$ cat config.mk
export PLATFORM = asap7
export DESIGN_NAME = irig_b_frame_sequencer_flat
export DESIGN_NICKNAME = d
export VERILOG_FILES = /design/src/rtl/irig_b_frame_sequencer_if.sv /design/src/rtl/irig_b_frame_sequencer.sv /design/src/flat_wrapper.sv
export SDC_FILE = /design/constraint.sdc
export NUM_CORES = 1
export LEC_CHECK = 0
export BUFFER_PORTS_ARGS = -buffer_cell BUFx2_ASAP7_75t_R
export CORE_MARGIN = 0.75
export CORE_UTILIZATION = 60
export CORNER = TC
export CTS_CLUSTER_DIAMETER = 10
export DETAILED_ROUTE_END_ITERATION = 12
export PLACE_DENSITY = 0.83
export SYNTH_ARGS = -nofsm -noshare
export SYNTH_HDL_FRONTEND = slang
export SYNTH_SLANG_ARGS = --single-unit
$ cat constraint.sdc
# times in ps, capacitances in fF
create_clock -name sys_clk -period 671 [get_ports sys_clk]
set_input_delay 100.65 -clock sys_clk [delete_from_list [all_inputs] [get_ports sys_clk]]
set_output_delay 100.65 -clock sys_clk [all_outputs]
set_load 2 [all_outputs]
$ cat src/rtl/irig_b_frame_sequencer_if.sv
// Time-field handshake between the time source and the IRIG-B frame sequencer.
interface irig_b_frame_sequencer_if;
  logic       time_valid;
  logic       time_ack;
  logic [6:0] second;
  logic [6:0] minute;
  logic [5:0] hour;
  logic [9:0] day;
  logic [7:0] year;

  modport master (output time_valid, second, minute, hour, day, year, input time_ack);
  modport slave  (input time_valid, second, minute, hour, day, year, output time_ack);
endinterface

$ cat src/rtl/irig_b_frame_sequencer.sv
// IRIG-B transmit sequencer: latches BCD time at frame start, then walks the
// 100 slots of a frame driving the pulse-width-coded irig_b line.
module irig_b_frame_sequencer #(
  parameter int unsigned SYM_CYCLES = 1250000,
  parameter int unsigned P_HIGH     = 1000000,
  parameter int unsigned ONE_HIGH   = 625000,
  parameter int unsigned ZERO_HIGH  = 250000,
  parameter bit          ALIGN_PPS  = 1'b1
) (
  input  logic                       sys_clk,
  input  logic                       sys_rst,
  input  logic                       enable,
  input  logic                       pps,
  irig_b_frame_sequencer_if.slave    tbus,
  output logic                       irig_b,
  output logic [6:0]                 sym_index,
  output logic [1:0]                 sym_type,
  output logic                       frame_start,
  output logic                       busy,
  output logic                       resync,
  output logic                       stale
);

  localparam int unsigned    CW       = (SYM_CYCLES > 1) ? $clog2(SYM_CYCLES) : 1;
  localparam logic [CW-1:0]  CNT_LAST = CW'(SYM_CYCLES - 1);
  localparam logic [1:0]     SYM_ZERO = 2'b00;
  localparam logic [1:0]     SYM_ONE  = 2'b01;
  localparam logic [1:0]     SYM_MARK = 2'b10;

  function automatic logic [99:0] marker_map();
    logic [99:0] m;
    m    = '0;
    m[0] = 1'b1;
    for (int unsigned i = 9; i < 100; i += 10) m[i] = 1'b1;
    return m;
  endfunction

  localparam logic [99:0] MARKERS = marker_map();

  typedef enum logic [1:0] {IDLE, ARM, RUN, LAST} state_t;

  state_t        state, state_n;
  logic [CW-1:0] cnt, cnt_n;
  logic [6:0]    idx_n;
  logic [1:0]    type_n;
  logic          irig_n, start, resync_n, ack_q;
  logic [31:0]   high_n;
  logic [99:0]   data_bits;

  logic [6:0]    sh_second, sh_minute;
  logic [5:0]    sh_hour;
  logic [9:0]    sh_day;
  logic [7:0]    sh_year;

  assign busy          = (state == RUN);
  assign tbus.time_ack = ack_q;

  always_comb begin
    data_bits        = '0;
    data_bits[4:1]   = sh_second[3:0];
    data_bits[8:6]   = sh_second[6:4];
    data_bits[13:10] = sh_minute[3:0];
    data_bits[17:15] = sh_minute[6:4];
    data_bits[23:20] = sh_hour[3:0];
    data_bits[26:25] = sh_hour[5:4];
    data_bits[33:30] = sh_day[3:0];
    data_bits[38:35] = sh_day[7:4];
    data_bits[41:40] = sh_day[9:8];
    data_bits[53:50] = sh_year[3:0];
    data_bits[58:55] = sh_year[7:4];
  end

  // A frame start (from ARM, a mid-frame pps, or a pps during LAST) overrides
  // whatever the per-state stepping decided.
  always_comb begin
    state_n  = state;
    cnt_n    = cnt;
    idx_n    = sym_index;
    start    = 1'b0;
    resync_n = 1'b0;
    case (state)
      IDLE: if (enable) state_n = ARM;
      ARM: begin
        if (!enable) state_n = IDLE;
        else if (!ALIGN_PPS || pps) start = 1'b1;
      end
      RUN: begin
        if (ALIGN_PPS && pps) begin
          start    = 1'b1;
          resync_n = 1'b1;
        end else if (cnt == CNT_LAST) begin
          cnt_n = '0;
          if (sym_index == 7'd99) state_n = LAST;
          else idx_n = sym_index + 7'd1;
        end else begin
          cnt_n = cnt + CW'(1);
        end
      end
      LAST: begin
        idx_n = '0;
        if (!enable) state_n = IDLE;
        else if (ALIGN_PPS && pps) start = 1'b1;
        else state_n = ARM;
      end
      default: state_n = IDLE;
    endcase

    if (start) begin
      state_n = RUN;
      cnt_n   = '0;
      idx_n   = '0;
    end

    type_n = SYM_ZERO;
    if (state_n == RUN) begin
      if (MARKERS[idx_n]) type_n = SYM_MARK;
      else if (data_bits[idx_n]) type_n = SYM_ONE;
    end

    case (type_n)
      SYM_MARK: high_n = P_HIGH;
      SYM_ONE:  high_n = ONE_HIGH;
      default:  high_n = ZERO_HIGH;
    endcase
    irig_n = (state_n == RUN) && (32'(cnt_n) < high_n);
  end

  always_ff @(posedge sys_clk or posedge sys_rst) begin
    if (sys_rst) begin
      state       <= IDLE;
      cnt         <= '0;
      sym_index   <= '0;
      sym_type    <= '0;
      irig_b      <= 1'b0;
      frame_start <= 1'b0;
      resync      <= 1'b0;
      ack_q       <= 1'b0;
      stale       <= 1'b0;
      sh_second   <= '0;
      sh_minute   <= '0;
      sh_hour     <= '0;
      sh_day      <= '0;
      sh_year     <= '0;
    end else begin
      state       <= state_n;
      cnt         <= cnt_n;
      sym_index   <= idx_n;
      sym_type    <= type_n;
      irig_b      <= irig_n;
      frame_start <= start;
      resync      <= resync_n;
      ack_q       <= start && tbus.time_valid;
      if (start) begin
        stale <= !tbus.time_valid;
        if (tbus.time_valid) begin
          sh_second <= tbus.second;
          sh_minute <= tbus.minute;
          sh_hour   <= tbus.hour;
          sh_day    <= tbus.day;
          sh_year   <= tbus.year;
        end
      end
    end
  end

endmodule
$ cat src/flat_wrapper.sv
// flat-port wrapper written by rule: the top's interface ports become plain ports
module irig_b_frame_sequencer_flat 
#(
  parameter int unsigned SYM_CYCLES = 1250000,
  parameter int unsigned P_HIGH     = 1000000,
  parameter int unsigned ONE_HIGH   = 625000,
  parameter int unsigned ZERO_HIGH  = 250000,
  parameter bit          ALIGN_PPS  = 1'b1
)
  (sys_clk, sys_rst, enable, pps, irig_b, sym_index, sym_type, frame_start, busy, resync, stale, tbus_time_valid, tbus_second, tbus_minute, tbus_hour, tbus_day, tbus_year, tbus_time_ack);
  irig_b_frame_sequencer_if tbus_i ();
  input  logic sys_clk;
  input  logic sys_rst;
  input  logic enable;
  input  logic pps;
  output logic irig_b;
  output logic [6:0] sym_index;
  output logic [1:0] sym_type;
  output logic frame_start;
  output logic busy;
  output logic resync;
  output logic stale;
  input wire logic [$bits(tbus_i.time_valid)-1:0] tbus_time_valid;
  input wire logic [$bits(tbus_i.second)-1:0] tbus_second;
  input wire logic [$bits(tbus_i.minute)-1:0] tbus_minute;
  input wire logic [$bits(tbus_i.hour)-1:0] tbus_hour;
  input wire logic [$bits(tbus_i.day)-1:0] tbus_day;
  input wire logic [$bits(tbus_i.year)-1:0] tbus_year;
  output wire logic [$bits(tbus_i.time_ack)-1:0] tbus_time_ack;
  assign tbus_i.time_valid = tbus_time_valid;
  assign tbus_i.second = tbus_second;
  assign tbus_i.minute = tbus_minute;
  assign tbus_i.hour = tbus_hour;
  assign tbus_i.day = tbus_day;
  assign tbus_i.year = tbus_year;
  assign tbus_time_ack = tbus_i.time_ack;
  irig_b_frame_sequencer #(.SYM_CYCLES(SYM_CYCLES), .P_HIGH(P_HIGH), .ONE_HIGH(ONE_HIGH), .ZERO_HIGH(ZERO_HIGH), .ALIGN_PPS(ALIGN_PPS)) u_core (.sys_clk(sys_clk), .sys_rst(sys_rst), .enable(enable), .pps(pps), .tbus(tbus_i), .irig_b(irig_b), .sym_index(sym_index), .sym_type(sym_type), .frame_start(frame_start), .busy(busy), .resync(resync), .stale(stale));
endmodule
# Word-level counts from Yosys, hierarchy flattened
# Memories as Yosys holds them, arrays and structs flattened.
# Cells that the tools add are included.
# op_classes
addsub	2
order_cmp	2
eq_ne	8
muxes	29
n_reduce_logical	6
# ops
cell	n
$mux W21	4
$pmux W20 S2	1
$mux W7	4
$add A21 B1 Y21 const B	1
$eq A21 B21 Y1 const B	1
$lt A21 B20 Y1	1
$mux W2	10
$pmux W7 S2	1
$eq A2 B2 Y1 const B	4
$lt A7 B8 Y1 const B	1
$pmux W2 S4	1
$add A7 B1 Y7 const B	1
$bmux W1 S7	1
$eq A7 B7 Y1 const B	1
$mux W1	6
$eq A2 B1 Y1 const B	2
$logic_and A1 B1 Y1	2
$logic_not A2 Y1	1
$pmux W1 S2	1
$reduce_and A2 Y1	1
$reduce_or A2 Y1	1
$logic_not A1 Y1	1
# totals
register_bits	75
rom_bits	128
out_inout_bits	15
wordCells	62
n_memories	1
# memory_table
name	words	word_bits	read_ports	rd_clocked_by_memory_dff	write_ports	line_no	text
(name not given)	128	1	1	0	0	irig_b_frame_sequencer.sv:116	if (MARKERS[idx_n]) type_n = SYM_MARK;

# Longest topological paths before layout
# Gate-level depths: netlist of run 1.
# depth
word_depth	15
ltp_mapped	20
ltp_nobuf	17

# Worst setup path after synthesis of run 1
# Ideal clock, no wire load.
# synth_path
path_type	input to register
start	input port pps
end	register u_core.irig_b
setup_time_ps	8.5
arrival_time_ps	624.3
slack_ps	38.2
path_stages	17
cell_sequence	BUFx3 > INVx2 > NAND3x1 > OA31x2 > NOR2x1 > NAND2x2 > INVx3 > BUFx6f > OR3x1 > OA211x2 > OR4x1 > AO221x2 > INVx3 > XNOR2x2 > OR3x1 > OR5x1 > OA211x2
# synth_between
elab_chain_cells	13
word_cells_on_any_way	27
classes_between	order compare (1); eq/ne (3); mux (21); reduce/logical (1); memory (1)
# synth_lines
item	line_no	text
start: declaration	flat_wrapper.sv:15	input logic pps;
$mux W1	irig_b_frame_sequencer.sv:85, irig_b_frame_sequencer.sv:88, irig_b_frame_sequencer.sv:102	
$mux W1	irig_b_frame_sequencer.sv:84	if (!enable) state_n = IDLE;
$pmux W1 S2	irig_b_frame_sequencer.sv:81	case (state)
$mux W7 (*)	irig_b_frame_sequencer.sv:108	if (start) begin
via u_core.idx_n[0]	irig_b_frame_sequencer.sv:44	logic [6:0] idx_n;
$bmux W1 S7	irig_b_frame_sequencer.sv:117	else if (data_bits[idx_n]) type_n = SYM_ONE;
$mux W1 (implied by the code)	irig_b_frame_sequencer.sv:117	
$mux W1	irig_b_frame_sequencer.sv:117	
$mux W2 (*)	irig_b_frame_sequencer.sv:116	
$mux W2 (*)	irig_b_frame_sequencer.sv:115	if (state_n == RUN) begin
via u_core.type_n[0]	irig_b_frame_sequencer.sv:45	logic [1:0] type_n;
$eq A2 B1 Y1 or $eq A2 B2 Y1 (tied branches)	irig_b_frame_sequencer.sv:120	case (type_n)
$pmux W20 S2 (*)	irig_b_frame_sequencer.sv:120	
$lt A21 B20 Y1 (*)	irig_b_frame_sequencer.sv:125	irig_n = (state_n == RUN) && (32'(cnt_n) < high_n);
$logic_and A1 B1 Y1 (*)	irig_b_frame_sequencer.sv:125	
via u_core.irig_n	irig_b_frame_sequencer.sv:46	logic irig_n, start, resync_n, ack_q;
end signal: assignment	irig_b_frame_sequencer.sv:149	irig_b <= irig_n;
end: declaration	irig_b_frame_sequencer.sv:15	output logic irig_b,
# Mark *: on every way through the listed nets, which the timed path passes. The rest lies on a longest branch. The select of a mux whose other input is x is not followed.
# A chain may end at the register's enable or synchronous reset.

# Final worst setup path of run 1
# layout_path
start	register u_core.cnt[2]
end	register u_core.irig_b
# layout_between
elab_chain_cells	14
word_cells_on_any_way	27
classes_between	add/sub (1); order compare (1); eq/ne (4); mux (19); reduce/logical (1); memory (1)
# layout_lines
item	line_no	text
start: declaration	irig_b_frame_sequencer.sv:43	logic [CW-1:0] cnt, cnt_n;
start signal: assignment	irig_b_frame_sequencer.sv:146	cnt <= cnt_n;
$eq A21 B21 Y1 (*)	irig_b_frame_sequencer.sv:91	end else if (cnt == CNT_LAST) begin
$mux W7	irig_b_frame_sequencer.sv:91	
$mux W7	irig_b_frame_sequencer.sv:88	if (ALIGN_PPS && pps) begin
$pmux W7 S2	irig_b_frame_sequencer.sv:81	
$mux W7	irig_b_frame_sequencer.sv:108	
$bmux W1 S7	irig_b_frame_sequencer.sv:117	
$mux W1 (implied by the code)	irig_b_frame_sequencer.sv:117	
$mux W1	irig_b_frame_sequencer.sv:117	
$mux W2	irig_b_frame_sequencer.sv:116	
$mux W2 (*)	irig_b_frame_sequencer.sv:115	
via u_core.type_n[0]	irig_b_frame_sequencer.sv:45	
$eq A2 B1 Y1 or $eq A2 B2 Y1 (tied branches)	irig_b_frame_sequencer.sv:120	
$pmux W20 S2 (*)	irig_b_frame_sequencer.sv:120	
$lt A21 B20 Y1 (*)	irig_b_frame_sequencer.sv:125	
$logic_and A1 B1 Y1 (*)	irig_b_frame_sequencer.sv:125	
via u_core.irig_n	irig_b_frame_sequencer.sv:46	
# Marked as above.

==> results.toml, run 1 <==
[run_status]
status = "finished clean"

[finish]
final_nets = 701
drive_gt1_share_pct = 36.20
final_cell_mix = "75 x DFFASRHQNx1, 75 x TIEHIx1, 60 x NAND2x1, 58 x BUFx2, 49 x OA21x2"
layout.cells.non_filler = 743
diodes = 0
post-route-util_pct = 70.67
final_area_um2 = 84.08
area_growth_pct = 14.47

[clocking]
clockBufferDepth = 2
clk_pin_slew_ps = 27
htree_levels = 3
cts_root_buffer = "BUFx4"
clk_latency_ps = 65
hold_buffers = 0
cts-resized-gates = 0
cts_made_buffers = 9
post-cts-setup-buffers = 0
cts_tree = "built"
cts.sinks = 75

[critical_path]
ff2ff_setup_slack_ps = 16
cp-start-kind = "flop"
endpoint = "u_core.irig_b"
r2r-end = "u_core.irig_b"
cp_max_fo = 9
r2r-start = "u_core.cnt[2]"
endpoint_kind = "flop"
arrival_ps = 714
crit_start = "u_core.cnt[2]"
rr_worst_depth = 14
worstPathRequired_ps = 729
crit_type = "reg2reg"

[drt]
ant_nets = 0
drt_iter0_drc = 198
num_vias = 5635
wl_per_cell_um = 2.046
drtPass1Iterations = 4
wl_m2_um = 551
wirelength_um = 1520
vias_per_cell = 7.584
dr_wl_m3_um = 728
wl_m4_um = 200
drc = 0

[die]
die_area_um2 = 157.9
fp-row-count = 40
coreArea_um2 = 119.0
die_x_um = 12.56
die_h_um = 12.56
io_pins = 58
start_util_pct = 61.74

[logic_synthesis]
synth_xor_xnor_area_share_pct = 3.057
netlist_area_um2 = 73.45
yosysTopAreaCellShare_pct = 38.71
yosys.area.top_type = "DFFASRHQNx1"
synth_area_per_cell_um2 = 0.1391
yosysWarnings = 1
synth-seq-cells = 75
synth_seq_area_share_pct = 38.71
async_reset_ff_share_pct = 100.0
synth_compound_area_share_pct = 23.28
synth_comb_area_leader = "simple AND/OR/NAND/NOR gates"
synth.distinct_cells = 44
synth-simple-area-share_pct = 27.19
synth_ff_type = "DFFASRHQNx1"
synthAdderAreaFrac_pct = 0.3573
synth.top_cells.by_area = "DFFASRHQNx1 39%, NAND2x1 7.1%, OA21x2 6.8%"
postSynthCellCount = 528

[grt]
track_usage_pct = 11.73
grt_max_degree = 76
grt_overflow_total = 0
grt_pass1_vias = 5030
grt_pass1_wl_um = 2450

[timing]
layout_min_cycle_time_ps = 655.4
hold_ws_ps = 55.28
fin_ws_ps = 15.61
rsz0062_at_grt = "no"
fin_setup_tns_ps = 0
fmax_ghz = 1.526
final_max_slew_viol_count = 0
hold_viol_final = 0
post-route-period-util_pct = 97.67
slew_headroom_pct = 26.55
fin_skew_ps = 4.932
setup_viol = 0
worstMarginPinSlew_ps = 235.0

[placed_design]
dp.cells = 727
pre_cts_slack_ps = 26.47
place_congestion = 0.6318
hpwl_um = 1134
place_area_um2 = 82.30
portBuffers = 57

[run]
drv_cap = 0

[min_path]
min_delay_path_depth = 2
hp-class = "in2reg"

[power]
power.total_uw = 405.9
power_per_cell_area_nw_per_um2 = 4827
irDropWorstVdd_mv = 3.903
p_leak_nw = 64.07
kinds of logic after synthesis:
logic type	count (synthesis)
simple gates	206
compound gates	141
buf+inv	89
flops	75
xor+xnor	14
fa+ha+maj	2
other cells	1
per-layer routing:
layer	vias up	share of wire (%)	global-route usage, %
M2	3076	36	29.43
M4	44	13	2.517
M1	2046	-	-
M6	0	0	0
M5	0	2.6	3.342
M7	-	0	0
M3	469	48	22.46
how the worst min path moves through the flow:
stage	slack (ps)	endpoint	from
5_1_grt	51	u_core.sh_day[0]	tbus_day[0]
6_report	55	u_core.sh_second[0]	tbus_second[0]
2_1_floorplan	56	u_core.sh_year[4]	u_core.sh_year[4]
3_5_place_dp	64	u_core.sh_year[4]	u_core.sh_year[4]
4_1_cts	54	u_core.sh_year[2]	tbus_year[2]
3_3_place_gp	62	u_core.sh_year[4]	u_core.sh_year[4]
cell type report:
type	instances	area [um^2]
multi-input cells	363	39.58
fillers	604	34.89
flip-flops and latches	75	28.43
repair buffers	80	6.167
tie cells	75	3.281
inverters	54	2.508
well taps	80	2.333
clock buffers	12	1.400
clock inverters	4	0.3791
where the power goes:
part / internal (mW) / total (mW) / switching [mW]
clock network: 0.0413 / 0.0912 / 0.0500
registers: 0.151 / 0.176 / 0.0245
logic: 0.0744 / 0.139 / 0.0642
total: 0.267 / 0.406 / 0.139
critical path: stages, from the launching register on:
cell	delay [ps]
DFFASRHQNx1	75
OR4x1	55
OR5x1	72
BUFx3	36
OR4x1	33
OA211x2	50
OA211x2	43
OA211x2	38
OR4x1	38
AO221x2	41
INVx3	18
XNOR2x2	37
OR3x1	31
OR5x1	45
OA211x2	36
state kept, by name (all words and copies together) (netlist names):
name and count:
u_core.tbus.time_ack 1, u_core.resync 1, u_core.cnt 21, u_core.frame_start 1, u_core.sym_index 7, u_core.sh_second 7, u_core.sym_type 2, u_core.sh_year 8
u_core.sh_hour 6, u_core.sh_day 10, u_core.stale 1, u_core.irig_b 1, u_core.sh_minute 7, u_core.state 2
cell usage after synthesis (6+ instances only):
| library cell | instances |
|---|---|
| NOR2x1 | 14 |
| OR4x1 | 19 |
| NOR3x1 | 6 |
| OA21x2 | 49 |
| AO21x1 | 24 |
| BUFx2 | 27 |
| NAND2x1 | 60 |
| INVx1 | 47 |
| DFFASRHQNx1 | 75 |
| OR2x2 | 14 |
| AOI21x1 | 6 |
| AND4x1 | 8 |
| XNOR2x2 | 9 |
| OR3x1 | 18 |
| OR5x1 | 12 |
| AO32x1 | 6 |
| OA31x2 | 6 |
| AND2x2 | 21 |
| OA211x2 | 15 |
| AND3x1 | 23 |
| OAI21x1 | 10 |
No activity file was read; power rests on OpenSTA's default activity.
==> run 2, diff against run 1 <==
--- a/config.mk
+++ b/config.mk
@@ -5,7 +5,7 @@
 export SDC_FILE = /design/constraint.sdc
 export NUM_CORES = 1
 export LEC_CHECK = 0
-export BUFFER_PORTS_ARGS = -buffer_cell BUFx2_ASAP7_75t_R
+export BUFFER_PORTS_ARGS = -buffer_cell BUFx3_ASAP7_75t_R
 export CORE_MARGIN = 0.75
 export CORE_UTILIZATION = 60
 export CORNER = TC
==> results.toml, run 2 (synthesis results as in run 1) <==
[drt]
wirelength_um = 1521
drtPass1Iterations = 4
ant_nets = 0
wl_per_cell_um = 2.055
drt_iter0_drc = 165
drc = 0
vias_per_cell = 7.503
num_vias = 5552

[power]
p_clk_share_pct = 22.0
seqPwrFrac_pct = 43.3
swShare_pct = 34.12
power_per_cell_area_nw_per_um2 = 4800
p_int_uw = 268.4
p_comb_share_pct = 34.7
p_switching_uw = 139.0
p_leak_nw = 65.98
power.total_uw = 407.4
irDropWorstVdd_mv = 4.687

[critical_path]
cp_common_cell = "OA211x2"
cp_max_fo = 9
crit_type = "reg2reg"
cpPeakStageDelay_ps = 75
endpoint_kind = "flop"
arrival_ps = 720
r2r-start = "u_core.cnt[2]"
path_cells = "OR4x1, OR5x1, BUFx3, OR4x1, OA211x2, OA211x2, OA211x2, OR4x1, AO221x2, INVx3, XNOR2x2, OR3x1, OR5x1, OA211x2"
cp-start-kind = "flop"
path_buf_inv = 2
ff2ff_setup_slack_ps = 13
slowest_stage = "DFFASRHQNx1"
r2r-end = "u_core.irig_b"
worstPathRequired_ps = 733
critical-path-top-delay-family = "simple AND/OR/NAND/NOR gates"
rr_worst_depth = 14

[placed_design]
hpwl_um = 1136
portBuffers = 57
place_congestion = 0.6125
pre_cts_slack_ps = 22.88
dp.cells = 724

[clocking]
clk_pin_slew_ps = 27
htree_levels = 3
cts_made_buffers = 9
cts.sinks = 75
post-cts-setup-buffers = 0
cts_tree = "built"
hold_buffers = 0
clockBufferDepth = 2
clk_latency_ps = 67
cts_root_buffer = "BUFx4"
cts-resized-gates = 0

[grt]
track_usage_pct = 11.83
grt_pass1_vias = 5023
grt_pass1_wl_um = 2454
grt_overflow_total = 0
grt_max_degree = 76

[min_path]
min_delay_path_depth = 2
hp-class = "in2reg"
hold_end = "u_core.sh_minute[6]"
hp-start = "tbus_minute[6]"

[timing]
fin_ws_ps = 13.44
worstMarginPinSlew_ps = 223.7
final_max_slew_viol_count = 0
slew_headroom_pct = 30.09
hold_viol_final = 0
fin_skew_ps = 6.416
fmax_ghz = 1.521
post-route-period-util_pct = 98.00
layout_min_cycle_time_ps = 657.6
hold_ws_ps = 51.06
fin_setup_tns_ps = 0
rsz0062_at_grt = "no"
setup_viol = 0

[finish]
multi_input_area_um2 = 39.58
layout.cells.non_filler = 740
area_growth_pct = 15.56
regMostFlops = "u_core.cnt"
seq_area_um2 = 28.43
n_fill_cell = 616
drive_gt1_share_pct = 35.91
largest_register_ffs = 21
diodes = 0
largestRegisters = "u_core.cnt (21), u_core.sh_day (10), u_core.sh_year (8)"
layout_commonest_cell = "BUFx3"
final_nets = 698
final_cell_mix = "76 x BUFx3, 75 x DFFASRHQNx1, 75 x TIEHIx1, 60 x NAND2x1, 49 x OA21x2"

[run]
drv_cap = 0

[die]
die_x_um = 12.56
io_pins = 58
die_h_um = 12.56
die_area_um2 = 157.9
fp-row-count = 40
coreArea_um2 = 119.0
start_util_pct = 61.74

[run_status]
status = "finished clean"
run 2: changes by cell type in the layout (fill, tap and decap cells not counted), sizes merged:
cell | before | now
INV | 58 | 57
BUF | 92 | 89
CKINVDC | 0 | 1
run 2: power by group through the flow:
stage	Combinational [mW]	Clock (mW)	Sequential [mW]
floorplan	0.121	0	0.174
global placement	0.138	0	0.180
finish	0.141	0.0897	0.176
global route	0.147	0.0948	0.178
CTS	0.141	0.0903	0.176
detailed placement	0.140	0	0.179
run 2: routing by layer:
layer	GRT usage (%)	part of all wire, %	wire length [um]	vias up
M5	2.985	2.6	39	0
M7	0	0	0	-
M6	0	0	0	0
M1	-	-	-	2040
M2	28.41	35	539	3025
M3	22.72	49	739	441
M4	4.194	13	203	46
run 2: stage by stage:
step | utilization (%) | area, um^2
6_report | 71.35 | 84.88
3_5_place_dp | 69.71 | 82.93
3_3_place_gp | 69.71 | 82.93
5_1_grt | 71.35 | 84.88
2_1_floorplan | - | 76.69
4_1_cts | 71.35 | 84.88
run 2: cell type report:
class                      instances  share of cell area, %
multi-input combinational        363                  46.63
clock inverter                     4                 0.6870
inverter                          54                  2.954
sequential                        75                  33.49
timing repair buffer              77                  8.004
clock buffer                      12                  1.615
tie                               75                  3.865
tap                               80                  2.748
run 2: worst max path at each step:
stage          slack (ps)  cells after the start       endpoint           from
6_report               13                     14  u_core.irig_b  u_core.cnt[2]
5_1_grt                 8                     14  u_core.irig_b  u_core.cnt[2]
4_1_cts                19                     14  u_core.irig_b  u_core.cnt[2]
3_5_place_dp           23                     14  u_core.irig_b  u_core.cnt[2]
3_3_place_gp           29                     14  u_core.irig_b  u_core.cnt[2]
2_1_floorplan          38                     17  u_core.irig_b            pps
==> run 3, diff against run 2 <==
--- a/config.mk
+++ b/config.mk
@@ -6,7 +6,7 @@
 export NUM_CORES = 1
 export LEC_CHECK = 0
 export BUFFER_PORTS_ARGS = -buffer_cell BUFx3_ASAP7_75t_R
-export CORE_MARGIN = 0.75
+export CORE_MARGIN = 2.5
 export CORE_UTILIZATION = 60
 export CORNER = TC
 export CTS_CLUSTER_DIAMETER = 10
==> results.toml, run 3 (synthesis results as in run 1) <==
[drt]
drt_iter0_drc = 186
drtPass1Iterations = 3
wirelength_um = 1603
num_vias = 5565
ant_nets = 0
wl_per_cell_um = 2.160
vias_per_cell = 7.500
drc = 0

[finish]
post-route-util_pct = 71.30
diodes = 0
drive_gt1_share_pct = 36.10
largest_register_ffs = 21
final_cell_mix = "78 x BUFx3, 75 x DFFASRHQNx1, 75 x TIEHIx1, 60 x NAND2x1, 49 x OA21x2"
regMostFlops = "u_core.cnt"
final_nets = 700
layout_commonest_cell = "BUFx3"
multi_input_area_um2 = 39.58
largestRegisters = "u_core.cnt (21), u_core.sh_day (10), u_core.sh_year (8)"
n_fill_cell = 601
area_growth_pct = 15.48
seq_area_um2 = 28.43

[min_path]
min_delay_path_depth = 3
hp-class = "in2reg"
hold_end = "u_core.sh_year[4]"
hp-start = "tbus_year[4]"

[grt]
grt_max_degree = 76
gr-max-usage-layer = "M2"
m2_usage_pct = 17.05
grt_pass1_vias = 4928
use_m4_pct = 2.976
use_m3_pct = 13.21
track_usage_pct = 7.351
grt_overflow_total = 0
grt_pass1_wl_um = 2504

[power]
p_clk_share_pct = 21.6
swShare_pct = 34.19
p_leak_nw = 66.27
power.total_uw = 407.8
power_per_cell_area_nw_per_um2 = 4808
p_int_uw = 268.3
p_switching_uw = 139.5
irDropWorstVdd_mv = 4.246
p_comb_share_pct = 35.5
seqPwrFrac_pct = 42.9

[die]
fp-row-count = 40
coreArea_um2 = 119.0
start_util_pct = 61.74
die_area_um2 = 258.1
die_x_um = 16.06
io_pins = 58
die_h_um = 16.06

[run]
drv_cap = 0

[timing]
layout_min_cycle_time_ps = 657.9
fmax_ghz = 1.520
worstMarginPinSlew_ps = 272.1
final_max_slew_viol_count = 0
setup_viol = 0
fin_setup_tns_ps = 0
fin_skew_ps = 4.107
hold_viol_final = 0
rsz0062_at_grt = "no"
hold_ws_ps = 51.73
post-route-period-util_pct = 98.04
slew_headroom_pct = 14.97

[placed_design]
portBuffers = 57
place_congestion = 0.6006
hpwl_um = 1223

[clocking]
clockBufferDepth = 2
clk_latency_ps = 66
cts-resized-gates = 0
cts_tree = "built"
cts_root_buffer = "BUFx4"
htree_levels = 3
post-cts-setup-buffers = 0
cts.sinks = 75
clk_pin_slew_ps = 24
hold_buffers = 0
cts_made_buffers = 9

[critical_path]
crit_start = "u_core.cnt[2]"
slowest_stage = "DFFASRHQNx1"
cpPeakStageDelay_ps = 75
ff2ff_setup_slack_ps = 13
arrival_ps = 718
cp_max_fo = 9
crit_type = "reg2reg"
rr_worst_depth = 14
r2r-end = "u_core.irig_b"
cp-start-kind = "flop"
cp_common_cell = "OA211x2"
r2r-start = "u_core.cnt[2]"
path_cells = "OR4x1, OR5x1, BUFx3, OR4x1, OA211x2, OA211x2, OA211x2, OR4x1, AO221x2, INVx3, XNOR2x2, OR3x1, OR5x1, OA211x2"
endpoint_kind = "flop"
worstPathRequired_ps = 731

[run_status]
status = "finished clean"
[run 3: changes by cell type in the layout (fill, tap and decap cells not counted)]
cell | previous run | this run
INVx5 | 1 | 0
INVx6 | 0 | 1
BUFx2 | 1 | 0
CKINVDCx5p33 | 1 | 0
INVx3 | 3 | 5
BUFx3 | 76 | 78
[run 3: metrics by stage]
step,setup slack (ps),cell area [um^2],instances
final,13.15,84.83,742
after global routing,5.288,84.83,742
after CTS,19.51,84.83,742
after detailed placement,25.56,83.11,726
after global placement,30.52,83.11,726
after floorplan,38.23,76.69,602
[run 3: final cells by class]
class	instances	share of cell area (%)
Tie cell	75	3.867
Multi-Input combinational cell	363	46.67
Clock inverter	5	0.4985
Clock buffer	11	1.530
Tap cell	80	2.750
Inverter	54	2.956
Timing Repair Buffer	79	8.216
Sequential cell	75	33.52
[run 3: worst max-delay path by stage]
stage,endpoint,slack (ps),cells after the start
floorplan,u_core.irig_b,38,17
global placement,u_core.irig_b,31,14
detailed placement,u_core.irig_b,26,14
CTS,u_core.irig_b,20,14
global route,u_core.irig_b,5,14
finish,u_core.irig_b,13,14
[run 3: power groups by stage]
stage | Combinational [mW] | Clock, mW | Sequential, mW
floorplan | 0.121 | 0 | 0.174
global placement | 0.141 | 0 | 0.178
detailed placement | 0.144 | 0 | 0.178
CTS | 0.144 | 0.0889 | 0.175
global route | 0.151 | 0.0936 | 0.176
finish | 0.145 | 0.0882 | 0.175
[run 3: critical path: cells and delay by family, from the launching register on]
| family | cells | cell delay [ps] |
|---|---|---|
| simple gates | 6 | 274 |
| compound gates | 5 | 209 |
| flops | 1 | 75 |
| buf+inv | 2 | 54 |
| xor+xnor | 1 | 37 |
[run 3: routing by layer]
| layer | vias to the layer above | routed length [um] | part of all wire, % |
|---|---|---|---|
| M6 | 0 | 0 | 0 |
| M7 | - | 0 | 0 |
| M1 | 2044 | - | - |
| M2 | 3030 | 575 | 36 |
| M3 | 448 | 721 | 45 |
| M5 | 0 | 73 | 4.6 |
| M4 | 43 | 232 | 14 |
